## config.mk

```make
export PLATFORM = ihp-sg13g2
export DESIGN_NAME = ultrasonic_seq_ctrl
export DESIGN_NICKNAME = d
export VERILOG_FILES = /design/src/rtl/ultrasonic_seq_ctrl.sv
export SDC_FILE = /design/constraint.sdc
export NUM_CORES = 1
export LEC_CHECK = 0
export ABC_AREA = 1
export BUFFER_PORTS_ARGS = -buffer_cell sg13g2_buf_2
export CAP_MARGIN = 5
export CELL_PAD_IN_SITES_DETAIL_PLACEMENT = 1
export CELL_PAD_IN_SITES_GLOBAL_PLACEMENT = 1
export CORE_MARGIN = 20
export CORE_UTILIZATION = 46
export DETAILED_ROUTE_END_ITERATION = 8
export PLACE_DENSITY_LB_ADDON = 0.1
export SYNTH_ARGS = -nofsm -noshare
export SYNTH_HDL_FRONTEND = slang
export SYNTH_SLANG_ARGS = --single-unit
export TNS_END_PERCENT = 100
```

## constraint.sdc

```tcl
create_clock -name clk -period 2.1 [get_ports clk]
set_input_delay 0.105 -clock clk [delete_from_list [all_inputs] [get_ports clk]]
set_output_delay 0.105 -clock clk [all_outputs]
set_load 0.02 [all_outputs]
```

## src/rtl/ultrasonic_seq_ctrl.sv

```systemverilog
`default_nettype none
// +----------------------------------------------------------------------+
// | ultrasonic_seq_ctrl : DAC level control, TX burst, RX time-of-flight  |
// | Optional macro ECHO_SYNC_EN adds a 2-flop echo synchronizer. Rev 1.0  |
// +----------------------------------------------------------------------+
module ultrasonic_seq_ctrl #(
  parameter int AMT_W        = 8,
  parameter int DAC_W        = 8,
  parameter int CNT_W        = 16,
  parameter int HALF_PER     = 25,
  parameter int BURST_PULSES = 8,
  parameter int GUARD_CYC    = 100,
  parameter int TIMEOUT      = 20000
) (
  input  logic             clk,
  input  logic             rst,
  input  logic             cmd_valid,
  input  logic             cmd_on,
  input  logic             cmd_off,
  input  logic             cmd_inc,
  input  logic             cmd_dec,
  input  logic             cmd_send,
  input  logic             cmd_receive,
  input  logic [AMT_W-1:0] cmd_amount,
  input  logic             echo_in,
  output logic [DAC_W-1:0] dac_level,
  output logic             dac_load,
  output logic             tx_out,
  output logic             rx_enable,
  output logic             busy,
  output logic             powered,
  output logic [CNT_W-1:0] tof,
  output logic             done,
  output logic             timeout
);

  localparam int SW = ((AMT_W > DAC_W) ? AMT_W : DAC_W) + 1;
  localparam logic [SW-1:0]    c_DAC_MAX   = SW'({DAC_W{1'b1}});
  localparam logic [CNT_W-1:0] c_CNT_MAX   = '1;
  localparam logic [CNT_W-1:0] c_HP_LAST   = CNT_W'(HALF_PER - 1);
  localparam logic [CNT_W-1:0] c_HALF_LAST = CNT_W'(2 * BURST_PULSES - 1);
  localparam logic [CNT_W-1:0] c_G_LAST    = CNT_W'(GUARD_CYC - 1);
  localparam logic [CNT_W-1:0] c_TO_LAST   = CNT_W'(TIMEOUT - 1);

  typedef enum logic [2:0] {
    S_OFF    = 3'd0,
    S_IDLE   = 3'd1,
    S_TX     = 3'd2,
    S_GUARD  = 3'd3,
    S_LISTEN = 3'd4
  } state_t;

  state_t           r_state, w_state_nx;
  logic [DAC_W-1:0] r_dac, w_inc_val, w_dec_val;
  logic [SW-1:0]    w_sum, w_diff;
  logic [CNT_W-1:0] r_cnt, r_ph, r_half, r_tof;
  logic             r_tx, r_load, r_done, r_tmo;
  logic             w_busy, w_inc, w_dec, w_go_tx, w_go_rx, w_done, w_tmo;
  logic             w_echo, r_echo_prev, w_edge;

  // Echo edge source
`ifdef ECHO_SYNC_EN
  logic r_sync1, r_sync2;
  always_ff @(posedge clk) begin
    if (rst) begin
      r_sync1 <= 1'b0;
      r_sync2 <= 1'b0;
    end else begin
      r_sync1 <= echo_in;
      r_sync2 <= r_sync1;
    end
  end
  assign w_echo = r_sync2;
`else
  assign w_echo = echo_in;
`endif

  always_ff @(posedge clk) begin
    if (rst) r_echo_prev <= 1'b0;
    else     r_echo_prev <= w_echo;
  end
  assign w_edge = w_echo & ~r_echo_prev;

  // Saturating DAC arithmetic, one bit wider than either operand
  assign w_sum     = SW'(r_dac) + SW'(cmd_amount);
  assign w_diff    = SW'(r_dac) - SW'(cmd_amount);
  assign w_inc_val = (w_sum > c_DAC_MAX) ? '1 : w_sum[DAC_W-1:0];
  assign w_dec_val = w_diff[SW-1] ? '0 : w_diff[DAC_W-1:0];

  assign w_busy = (r_state == S_TX) || (r_state == S_GUARD) || (r_state == S_LISTEN);

  always_ff @(posedge clk) begin
    if (rst) r_state <= S_OFF;
    else     r_state <= w_state_nx;
  end

  always_comb begin
    w_state_nx = r_state;
    w_inc      = 1'b0;
    w_dec      = 1'b0;
    w_go_tx    = 1'b0;
    w_go_rx    = 1'b0;
    w_done     = 1'b0;
    w_tmo      = 1'b0;
    if (cmd_valid && cmd_off) begin
      w_state_nx = S_OFF;
    end else begin
      case (r_state)
        S_OFF: if (cmd_valid && cmd_on) w_state_nx = S_IDLE;
        S_IDLE: begin
          if (cmd_valid) begin
            w_inc = cmd_inc & ~cmd_dec;
            w_dec = cmd_dec & ~cmd_inc;
            if (cmd_send) begin
              w_state_nx = S_TX;
              w_go_tx    = 1'b1;
            end else if (cmd_receive) begin
              w_state_nx = S_LISTEN;
              w_go_rx    = 1'b1;
            end
          end
        end
        S_TX: if (r_ph == c_HP_LAST && r_half == c_HALF_LAST) w_state_nx = S_GUARD;
        S_GUARD: if (r_ph == c_G_LAST) w_state_nx = S_LISTEN;
        S_LISTEN: begin
          if (w_edge) begin
            w_done     = 1'b1;
            w_state_nx = S_IDLE;
          end else if (r_ph == c_TO_LAST) begin
            w_tmo      = 1'b1;
            w_state_nx = S_IDLE;
          end
        end
        default: w_state_nx = S_OFF;
      endcase
    end
  end

  always_ff @(posedge clk) begin
    if (rst) begin
      r_dac  <= '0;
      r_load <= 1'b0;
      r_tof  <= '0;
      r_done <= 1'b0;
      r_tmo  <= 1'b0;
      r_cnt  <= '0;
      r_ph   <= '0;
      r_half <= '0;
      r_tx   <= 1'b0;
    end else begin
      r_load <= w_inc | w_dec;
      r_done <= w_done;
      r_tmo  <= w_tmo;
      if (w_inc)      r_dac <= w_inc_val;
      else if (w_dec) r_dac <= w_dec_val;
      if (w_done) r_tof <= r_cnt;

      if (w_go_tx || w_go_rx) begin
        r_cnt  <= '0;
        r_ph   <= '0;
        r_half <= '0;
        r_tx   <= w_go_tx;
      end else begin
        if (w_busy && r_cnt != c_CNT_MAX) r_cnt <= r_cnt + 1'b1;
        // Phase counter restarts on every state change (burst end, guard end, abort)
        if (w_state_nx != r_state) begin
          r_ph   <= '0;
          r_half <= '0;
          r_tx   <= 1'b0;
        end else if (r_state == S_TX) begin
          if (r_ph == c_HP_LAST) begin
            r_ph   <= '0;
            r_half <= r_half + 1'b1;
            r_tx   <= ~r_tx;
          end else begin
            r_ph <= r_ph + 1'b1;
          end
        end else if (w_busy) begin
          r_ph <= r_ph + 1'b1;
        end
      end
    end
  end

  assign dac_level = r_dac;
  assign dac_load  = r_load;
  assign tx_out    = r_tx;
  assign rx_enable = (r_state == S_LISTEN);
  assign busy      = w_busy;
  assign powered   = (r_state != S_OFF);
  assign tof       = r_tof;
  assign done      = r_done;
  assign timeout   = r_tmo;

endmodule
`default_nettype wire

```

### Yosys cells after proc, flatten, opt, wreduce, memory -nomap -nowiden

Cells that the tools add are included.

* bitwise gates (word level): 9
* reductions and logical operators: 18
* order comparisons: 1
* add/subtract/negate cells: 5
* shift operators: 0
* multiply operators: 0
* div/mod/pow operators: 0
* mux-type cells: 40
* eq/ne operators: 10

Operators with widths (count)
* adder 16 x 1 -> 16 bit, second input constant: 3
* two-way mux 16 bit: 3
* two-way mux 8 bit: 4
* two-way mux 3 bit: 9
* two-way mux 1 bit: 23
* == test 16 x 15 -> 1 bit, second input constant: 1
* == test 16 x 4 -> 1 bit, second input constant: 1
* == test 16 x 5 -> 1 bit, second input constant: 1
* == test 16 x 7 -> 1 bit, second input constant: 1
* != test 16 bit, second input constant: 1
* one-hot mux 3 bit (5 select lines): 1
* adder 8 x 8 -> 9 bit: 1
* greater-than comparator 9 x 8 -> 1 bit, second input constant: 1
* nonzero test 3 bit: 3
* subtractor 8 x 8 -> 9 bit: 1
* == test 3 x 2 -> 1 bit, second input constant: 2
* NOT 1 bit: 5
* logical AND 1 bit: 4
* AND reduction 2 bit: 2
* nonzero test 2 bit: 2
* OR reduction 4 bit: 1
* AND 1 bit: 3
* == test 3 x 1 -> 1 bit, second input constant: 1
* == test 3 bit, second input constant: 1
* 6 further kinds: 8

* bits in read-only memories: 0
* input bits: 18
* logic and storage cells: 94
* bits in writable memories: 0
* memories: 0
* register bits: 80
* bits in latches: 0

### Longest topological paths before layout

Gate-level depths: netlist (run 1).

* depth in word-level cells: 8
* depth in mapped cells: 18
* mapped depth without buffers: 17

### Worst setup path before layout (run 1)

OpenSTA, ideal clock, no wires.

* path kind: register -> register
* start: reg r_state[0]
* end: reg r_ph[14]
* period minus slack after synthesis: 1.618 ns
* path slack: 0.482 ns
* arrival time: 1.487 ns
* library setup time: 0.131 ns
* cell stages (with the launch flop): 13
* path buffers: 0
* path through: dfrbpq_1 -> nor3_2 -> nor2b_2 -> nor2_1 -> nand2_2 -> nor2_1 -> and2_1 -> and2_1 -> and2_1 -> nand2_2 -> nor4_2 -> a21oi_1 -> nor3_1

* elaborated cells between the ends (all ways): 26
* classes of those cells: eq/ne: 5; mux: 15; reduce/logical: 6

RTL lines
* start, declared: line 53 `state_t r_state, w_state_nx;`
* start signal, assigned: line 94 `else r_state <= w_state_nx;`
* == test 3 bit *
* via rx_enable: line 29 `output logic rx_enable,`
* one-hot mux 3 bit (5 select lines): line 108 `case (r_state)`
* two-way mux 3 bit: line 105 `if (cmd_valid && cmd_off) begin`
* != test 3 bit: line 166 `if (w_state_nx != r_state) begin`
* OR reduction 3 bit (no line)
* end signal, assigned: line 176 `r_ph <= r_ph + 1'b1;`
* end signal, assigned: line 179 `r_ph <= r_ph + 1'b1;`
* end, declared: line 56 `logic [CNT_W-1:0] r_cnt, r_ph, r_half, r_tof;`

Mark *: on every way through the listed nets, which the timed path passes. The rest lies on a longest branch.
A chain may end at the register's enable or synchronous reset.

### Worst setup path in the final report (run 1)

* start: reg r_state[2]
* end: reg r_ph[14]

* longest elaborated chain between the ends: 7
* elaborated cells between the ends (all ways): 26
* classes of those cells: eq/ne: 5; mux: 15; reduce/logical: 6

RTL lines
* two-way mux 3 bit: line 117 `end else if (cmd_receive) begin`
* two-way mux 3 bit: line 114 `if (cmd_send) begin`
* two-way mux 3 bit: line 111 `if (cmd_valid) begin`
* one-hot mux 3 bit (5 select lines): line 108
* two-way mux 3 bit: line 105
* != test 3 bit: line 166
* OR reduction 3 bit (no line)

Parallel ways exist; a longest one is shown, timed or not.

==> out/metrics.csv, run 1 <==
metric;value;unit
status;finished with violations;
failing checks;fanout limit;
Crit Path Max Fanout;4;
initial cell density of the core;47.7;%
sequential area share after synthesis;48.2;%
Critical Path Source;r_state[2]$_SDFF_PP0_;
Area after DPL;9170;sq um
Max Freq;523;MHz
remaining routing DRC violations;0;
die area;29900;sq um
Compound-Gate Fraction of Synth Area;10.5;%
Worst-Margin Slew;324;ps
number of setup violations in the final report;0;
final WL;16200;um
share of the synthesized area in the top cell type;48.2;%
FP Rows;34;
CP arrival;2090;ps
H-tree levels;4;
total of max-cap violations;0;
R2R cell count;13;
dpl hpwl;12700;um
Area Growth Syn to Fin;18.6;%
CP max stage delay;240;ps
leading post-synthesis cells by cell area;dfrbpq_1 (48%), nand2_1 (7.5%), a21oi_1 (6.1%);
vias per cell;5.50;
Starting DRT DRC Count;148;
peak supply drop;4.81;mV
worst r2r src;r_state[2]$_SDFF_PP0_;
Total GRT Usage;7.49;%
TritonCTS Sinks;80;
GR Util Metal3;10.9;%
Nets;752;
CTS root buffer;buf_4;
RSZ-0062 raised after global routing;no;
mux cell area share after synthesis;0;%
fraction of layout cells with a size suffix above 1;11.6;%
later-pin clock latency in the skew report;330;ps
core box area;17000;sq um
CTS tree;built;
Ys Warns;1;
GR Util Metal4;0;%
cells after synthesis;577;
Pwr Density;332;nW/um^2
Ant. Diodes;0;
crit path time final;1910;ps
Top Usage Layer GRT;Metal2;
Die Y-Extent;173;um
syn_area_per_cell;14.1;sq um
largest net degree at the start of global routing;17;
Routed wire per std cell;22.2;um
Worst Setup Path Type;reg -> reg;
leakage;421;nW
#FFs+latches synth;80;
Design Area, Final;9640;sq um
Tapcells;0;
Setup WS pre-CTS;163;ps
type of origin of the critical path;flop;
pins over their fanout limit;1;
setup slack after layout;188;ps
most common cell in the netlist;nand2_1;
Post-DRT Antenna Nets;0;
CTS max path bufs;2;
hold path startpoint;cmd_amount[0];
initial antenna violation count;0;
Slowest-stage cell, CP;dfrbpq_1;
drt first pass iters;4;
hold path depth;4;
global-route wire length before repair;26500;um
Max Slew Vio Count;0;
Hold Slack;62.1;ps
worst path cell trace;inv_4 > nor3_2 > nor2b_2 > nor2_2 > nand2_2 > nor2_1 > and2_1 > and2_1 > and2_1 > nand2_2 > nor4_2 > a21oi_1 > nor3_1;
cell with the most instances on the worst path;and2_1;
Hold/Removal Path Class;in -> reg;
ys flop type;dfrbpq_1;
XOR/XNOR share of the synthesized area;3.93;%
routed via count;4025;
synthesized cell area;8120;sq um
vias in the first global route;4344;
total CTS buffers;17;
Simple-Gate Fraction of Synth Area;30.2;%
Final Hold Viols;0;
clock skew;10.8;ps
CP endpoint kind;flop;
most frequent cells after synthesis;nand2_1 (84), dfrbpq_1 (80), inv_1 (80);
combinational family with the most area after synthesis;simple AND/OR/NAND/NOR gates;
grt ovf;0;
Yosys cell types;29;
PortBufs;48;
# IOs;49;
Metal2 Use GR;20.2;%
Die Wd;173;um
Critical Path RT;2280;ps
area leader, netlist;dfrbpq_1;
Clock Pin Slew Worst Setup and Hold Paths;40;ps
post-route setup TNS;0;ps
fin util;56.6;%
routability cong.;0.503;
worst relative slew slack;87.1;%
Final Cycle Share;91.1;%
[state kept, by name, summed over array words and instances (netlist names)]
signal,flops
tof,16
timeout,1
r_half,16
r_cnt,16
done,1
r_echo_prev,1
dac_level,8
r_ph,16
r_state,3
tx_out,1
dac_load,1
[through the flow]
step	instances	power (mW)
detailed placement	710	2.23
global route	732	3.30
CTS	730	3.22
global placement	710	2.22
floorplan	656	2.18
finish	732	3.20
[timing repair]
action | in CTS | in global routing
endpoints found under the setup margin | 0 | 1
setup buffers | 0 | 2
hold buffers | 3 | 0
endpoints found under the hold margin | 7 | 0
resized for setup | 0 | 2
[worst max-delay path, delay by kind of cell, from the launching register on]
| family | cells | cell delay, ps |
|---|---|---|
| and+or+nand+nor | 11 | 1360 |
| DFF | 1 | 240 |
| buffers and inverters | 1 | 50 |
| AOI/OAI and AO/OA | 1 | 130 |
[cells by family after synthesis]
group | Yosys count
AND/OR/NAND/NOR | 285
buffers and inverters | 96
AO/OA/AOI/OAI | 93
flip-flops | 80
XOR/XNOR | 22
other | 1
[routing by layer]
layer | routed length (um) | part of all wire [%]
Metal5 | 0 | 0
Metal2 | 9460 | 58
Metal4 | 316 | 1.9
Metal3 | 6460 | 40
[path summary, 6_finish.rpt]
check / end / slack (ps)
worst max-delay path: r_ph[14]$_SDFFE_PP0P_ / 190
worst min-delay path: dac_level[0]$_SDFFE_PP0P_ / 60
worst max register to register: r_ph[14]$_SDFFE_PP0P_ / 190
worst min register to register: tof[14]$_SDFFE_PP0P_ / 290
[layout make-up]
cell class | instances | area (sq um)
Inverter | 82 | 464
Sequential cell | 80 | 3920
Timing Repair Buffer | 73 | 644
Multi-Input combinational cell | 400 | 3640
Tie cell | 80 | 581
Fill cell | 1231 | 7390
Clock buffer | 17 | 392
[cell usage in the layout (no fill, tap or decap), types with 6 or more instances in the layout]
master,synthesis,final
nand2_1,84,84
inv_1,80,80
dfrbpq_1,80,80
tiehi,1,80
nor2_1,59,58
a21oi_1,55,55
buf_2,3,48
o21ai_1,35,35
nor3_1,35,34
nand3_1,30,30
buf_1,11,22
nand2b_1,17,17
xnor2_1,16,16
buf_8,0,16
nand4_1,14,14
nor2b_1,11,11
and2_1,9,9
nor3_2,5,6
xor2_1,6,6
[power breakdown]
group	switching [mW]	internal [mW]
sequential	0.00525	2.07
clock	0.409	0.573
combinational	0.0922	0.0470
total	0.506	2.69
No activity file was read; power rests on OpenSTA's default activity.
==> run 2, diff against run 1 <==
- CORE_UTILIZATION: 46 -> 40
- SLEW_MARGIN: default -> 15
- clock period: 2.1 -> 1.9 ns (I/O delays scaled with it)
==> run 2 against run 1 <==
  * Register-to-register slack got worse by 70 ps
  * Total power rose by 33%
  * Via count rose by 0.94%
  * Critical endpoint is now r_half[12]$_SDFFE_PP0P_
  * The run still ends with fanout limit unresolved
  * Die area rose by 11%
  * Count of clock-buffer cells in the layout did not move
  * Sequential cell count did not move
  * Clock power rose by 83%
  * Final area rose by 5.1%
  * Maximum frequency rose by 7.1%
  * Clock skew fell by 0.93 ps
  * First-iteration DRC count rose by 17%
==> out/metrics.csv, run 2 (synthesis gave the netlist of run 1 again) <==
metric;value;unit
status;finished with violations;
failing checks;fanout limit;
fin util;52.4;%
Final Hold Viols;0;
most frequent cells in the layout;nand2_1 (80), tiehi (80), inv_1 (79), dfrbpq_1 (79), nor2_1 (56);
vias per cell;5.45;
clock network power share;42.3;%
fraction of layout cells with a size suffix above 1;13.3;%
worst relative slew slack;87.0;%
total CTS buffers;17;
number of setup violations in the final report;0;
Comb pwr share;3.8;%
setup slack after layout;114;ps
remaining routing DRC violations;0;
CP delay by family, top;simple AND/OR/NAND/NOR gates;
Slowest-stage cell, CP;dfrbpq_2;
Post-DRT Antenna Nets;0;
Clock Pin Slew Worst Setup and Hold Paths;30;ps
crit path time final;1790;ps
later-pin clock latency in the skew report;300;ps
peak supply drop;5.10;mV
Max Freq;560;MHz
routed via count;4063;
CP endpoint kind;flop;
CTS root buffer;buf_8;
Die Y-Extent;183;um
Worst-Margin Slew;326;ps
buffer and inverter count on the worst path;0;
grt ovf;0;
CP arrival;1970;ps
Ant. Diodes;0;
vias in the first global route;4277;
Setup WS pre-CTS;54.5;ps
switching share of total power;15.3;%
worst r2r src;r_ph[0]$_SDFFE_PP0P_;
core box area;19300;sq um
filler cell count;1398;
Metal3 wire len;6610;um
routability cong.;0.473;
initial antenna violation count;0;
pins over their fanout limit;1;
dpl hpwl;12500;um
Final Cycle Share;94.0;%
largest net degree at the start of global routing;17;
Nets;765;
Metal4 Wirelength;221;um
H-tree levels;4;
Power Internal;3.61;mW
PortBufs;48;
Hold/Removal Path Class;in -> reg;
Area Growth Syn to Fin;24.7;%
NetSw;0.653;mW
Tapcells;0;
initial cell density of the core;42.0;%
hold path startpoint;rst;
clock skew;9.87;ps
final WL;16200;um
type of origin of the critical path;flop;
worst path cell trace;nor2_1 > nand3_1 > nor3_2 > nand2_2 > nor2_2 > nand2_2 > nor3_2 > nand2_2 > nor2_2 > nand3_1 > nor3_2 > nand3_1 > nand2b_1 > nor2_1;
DRT Metal2 WL;9380;um
leakage;545;nW
global-route wire length before repair;26300;um
Starting DRT DRC Count;173;
Routed wire per std cell;21.8;um
Crit Path Max Fanout;5;
CTS max path bufs;2;
FP Rows;36;
Max Slew Vio Count;0;
die area;33300;sq um
Die Wd;183;um
CP max stage delay;200;ps
Pwr Density;421;nW/um^2
post-route setup TNS;0;ps
# IOs;49;
CTS tree;built;
Critical Path RT;2080;ps
drt first pass iters;4;
Critical Path Source;r_ph[0]$_SDFFE_PP0P_;
TritonCTS Sinks;80;
Total GRT Usage;6.73;%
Worst Setup Path Type;reg -> reg;
Flop pwr share;53.9;%
total of max-cap violations;0;
run 2: cell types whose count changed in the layout (fill, tap and decap cells not counted), moves of 4 or more:
cell and delta:
nand2_1 -4, buf_8 -15, buf_16 +16, nand2_2 +4, buf_1 +10
run 2: final cells by class:
cell class	instances	area, sq um	share of cell area (%)
multi-input combinational	400	3670	36.2
inverter	82	466	4.60
clock buffer	17	749	7.40
timing repair buffer	86	746	7.36
sequential	80	3920	38.7
tie	80	581	5.73
run 2: power by group through the flow:
| stage | Clock [mW] | Combinational (mW) | Sequential (mW) |
|---|---|---|---|
| CTS | 1.84 | 0.149 | 2.30 |
| finish | 1.80 | 0.162 | 2.30 |
| global placement | 0 | 0.142 | 2.32 |
| global route | 1.91 | 0.184 | 2.30 |
| detailed placement | 0 | 0.147 | 2.32 |
| floorplan | 0 | 0.0958 | 2.32 |
run 2: per-layer routing:
layer	share of wire [%]	global-route usage (%)	up-vias
Metal5	0	0	-
Metal4	1.4	0.0538	0
Metal3	41	10.1	37
Metal2	58	17.6	1815
Metal1	-	-	2211
run 2: stage by stage:
| step | power (mW) | hold WS [ps] | area (sq um) | instances |
|---|---|---|---|---|
| floorplan | 2.41 | 187 | 8700 | 656 |
| global placement | 2.46 | 257 | 9200 | 713 |
| detailed placement | 2.46 | 260 | 9200 | 713 |
| CTS | 4.28 | 12.5 | 9960 | 731 |
| global route | 4.39 | 20.1 | 10100 | 745 |
| finish | 4.26 | 22.2 | 10100 | 745 |
run 2: what timing repair did:
action                                  in CTS  in global routing
gates resized for setup                      0                 15
endpoints found under the setup margin       0                 41
setup buffers                                0                 14
endpoints found under the hold margin        1                  0
hold buffers                                 1                  0
run 2: path summary, 6_finish.rpt:
check	to	slack (ps)	cells past startpoint
worst max-delay path	r_half[12]$_SDFFE_PP0P_	110	14
worst min-delay path	dac_load$_SDFF_PP0_	20	2
worst max register to register	r_half[12]$_SDFFE_PP0P_	110	14
worst min register to register	tof[5]$_SDFFE_PP0P_	280	2
run 2: worst register-to-register path: stages, from the launching register on:
cell and delay, ps:
dfrbpq_2 200, nor2_1 100, nand3_1 180, nor3_2 110
nand2_2 90, nor2_2 90, nand2_2 80, nor3_2 100
nand2_2 70, nor2_2 100, nand3_1 140, nor3_2 180
nand3_1 120, nand2b_1 70, nor2_1 40
==> run 3, diff against run 2 <==
- CORE_UTILIZATION: 40 -> 46
- SLEW_MARGIN: 15 -> default
==> run 3 against run 2 <==
  * The run still ends with fanout limit unresolved
  * Final area is 3.3% lower
  * Count of clock-buffer cells in the layout stayed put
  * Total power is 17% lower
  * First-iteration DRC count is 19% higher
  * Clock skew is 5.0 ps lower
  * Die area is 10% lower
  * Non-clock buffer count stayed put
  * Routed wire length is 0.44% higher
  * Register-to-register slack better by 20 ps
  * Sequential share of layout area is 1.3 points higher
==> out/metrics.csv, run 3 (synthesis gave the netlist of run 1 again) <==
metric;value;unit
status;finished with violations;
failing checks;fanout limit;
crit path time final;1770;ps
TritonCTS Sinks;80;
Total GRT Usage;7.45;%
R2R cell count;14;
die area;29900;sq um
filler cell count;1248;
CTS tree;built;
final WL;16300;um
Multi-input gate area;3680;sq um
routability cong.;0.504;
global-route wire length before repair;26100;um
Final Hold Viols;0;
Worst Setup Path Type;reg -> reg;
Clock Pin Slew Worst Setup and Hold Paths;40;ps
number of setup violations in the final report;0;
Non-Filler Instances;745;
total CTS buffers;17;
Worst-Margin Slew;326;ps
commonest non-fill, non-tap cell in the layout;nand2_1;
fraction of layout cells with a size suffix above 1;13.0;%
Starting DRT DRC Count;206;
largest net degree at the start of global routing;17;
Max Slew Vio Count;0;
Ant. Diodes;0;
Die Y-Extent;173;um
CTS max path bufs;2;
worst r2r src;r_ph[13]$_SDFFE_PP0P_;
type of origin of the critical path;flop;
peak supply drop;4.21;mV
FP Rows;34;
core box area;17000;sq um
Routed wire per std cell;21.9;um
drt first pass iters;6;
vias per cell;5.44;
initial cell density of the core;47.7;%
later-pin clock latency in the skew report;340;ps
clock skew;4.85;ps
grt ovf;0;
Hold/Removal Path Class;in -> reg;
CP endpoint;r_half[12]$_SDFFE_PP0P_;
CP arrival;1980;ps
Nets;765;
PortBufs;48;
r2r setup slk;130;ps
# IOs;49;
Tapcells;0;
initial antenna violation count;0;
Power Total;3.54;mW
Max Freq;566;MHz
post-route setup TNS;0;ps
Crit Path Max Fanout;8;
Die Wd;173;um
Final Cycle Share;93.0;%
Slowest-stage cell, CP;dfrbpq_1;
total of max-cap violations;0;
FF-to-FF End;r_half[12]$_SDFFE_PP0P_;
GR Util Metal4;0;%
cell with the most instances on the worst path;nand3_1;
CP max stage delay;220;ps
H-tree levels;4;
GR Util Metal3;10.8;%
CTS root buffer;buf_4;
leakage;408;nW
remaining routing DRC violations;0;
Area Growth Syn to Fin;20.5;%
worst relative slew slack;87.0;%
Critical Path Source;r_ph[13]$_SDFFE_PP0P_;
Metal2 Use GR;20.1;%
most frequent cells in the layout;nand2_1 (81), inv_1 (80), tiehi (80);
pins over their fanout limit;1;
worst path cell trace;nor2_2 > nand4_1 > inv_1 > nand3_1 > nand2_2 > and2_1 > nand3_1 > nand2_1 > xnor2_1 > nand3_1 > buf_4 > buf_2 > nand2b_1 > nor2_1;
Critical Path RT;2120;ps
Post-DRT Antenna Nets;0;
Pwr Density;362;nW/um^2
dpl hpwl;12700;um
area occupied by registers;3920;sq um
vias in the first global route;4262;
routed via count;4055;
CP endpoint kind;flop;
Top Usage Layer GRT;Metal2;
DP Cell Count;713;
-- run 3: cell type report --
| type | instances | area share (%) |
|---|---|---|
| Timing Repair Buffer | 86 | 7.73 |
| Clock buffer | 17 | 4.00 |
| Tie cell | 80 | 5.93 |
| Sequential cell | 80 | 40.0 |
| Multi-Input combinational cell | 400 | 37.5 |
| Inverter | 82 | 4.74 |
-- run 3: worst min path at each step --
| stage | from | to | cells past startpoint |
|---|---|---|---|
| 2_1_floorplan | echo_in | r_echo_prev$_SDFF_PP0_ | 2 |
| 3_3_place_gp | echo_in | r_echo_prev$_SDFF_PP0_ | 3 |
| 3_5_place_dp | echo_in | r_echo_prev$_SDFF_PP0_ | 3 |
| 4_1_cts | cmd_amount[0] | dac_level[0]$_SDFFE_PP0P_ | 4 |
| 5_1_grt | cmd_amount[0] | dac_level[0]$_SDFFE_PP0P_ | 4 |
| 6_report | cmd_amount[0] | dac_level[0]$_SDFFE_PP0P_ | 4 |
-- run 3: through the flow --
stage | cell area, sq um | util, % | worst slack [ps] | hold WS [ps]
after floorplan | 8700 | - | 282 | 187
after global placement | 9190 | 54.0 | 153 | 258
after detailed placement | 9190 | 54.0 | 21.4 | 258
after CTS | 9640 | 56.6 | 24.7 | 15.4
after global routing | 9790 | 57.5 | -36.3 | 10.4
final | 9790 | 57.5 | 133 | 34.2
-- run 3: layer usage --
layer | part of all wire, % | routed length, um
Metal2 | 60 | 9700
Metal3 | 39 | 6400
Metal5 | 0.15 | 24
Metal4 | 0.99 | 162
-- run 3: power breakdown --
part           switching, mW  internal [mW]
sequential           0.00598           2.29
combinational          0.104         0.0575
clock                  0.452          0.635
total                  0.562           2.98
-- run 3: timing repair --
item / 4_1_cts / 5_1_grt
setup endpoints to repair: 1 / 36
endpoints found under the hold margin: 7 / 0
setup buffers: 0 / 12
pin swaps: 0 / 10
gates resized for setup: 1 / 14
hold buffers: 3 / 0
-- run 3: critical path, delay by kind of cell, from the launching register on --
kind / cells / cell delay, ps
AND/OR/NAND/NOR: 10 / 960
flip-flops: 1 / 220
buffers and inverters: 3 / 350
XOR/XNOR: 1 / 120
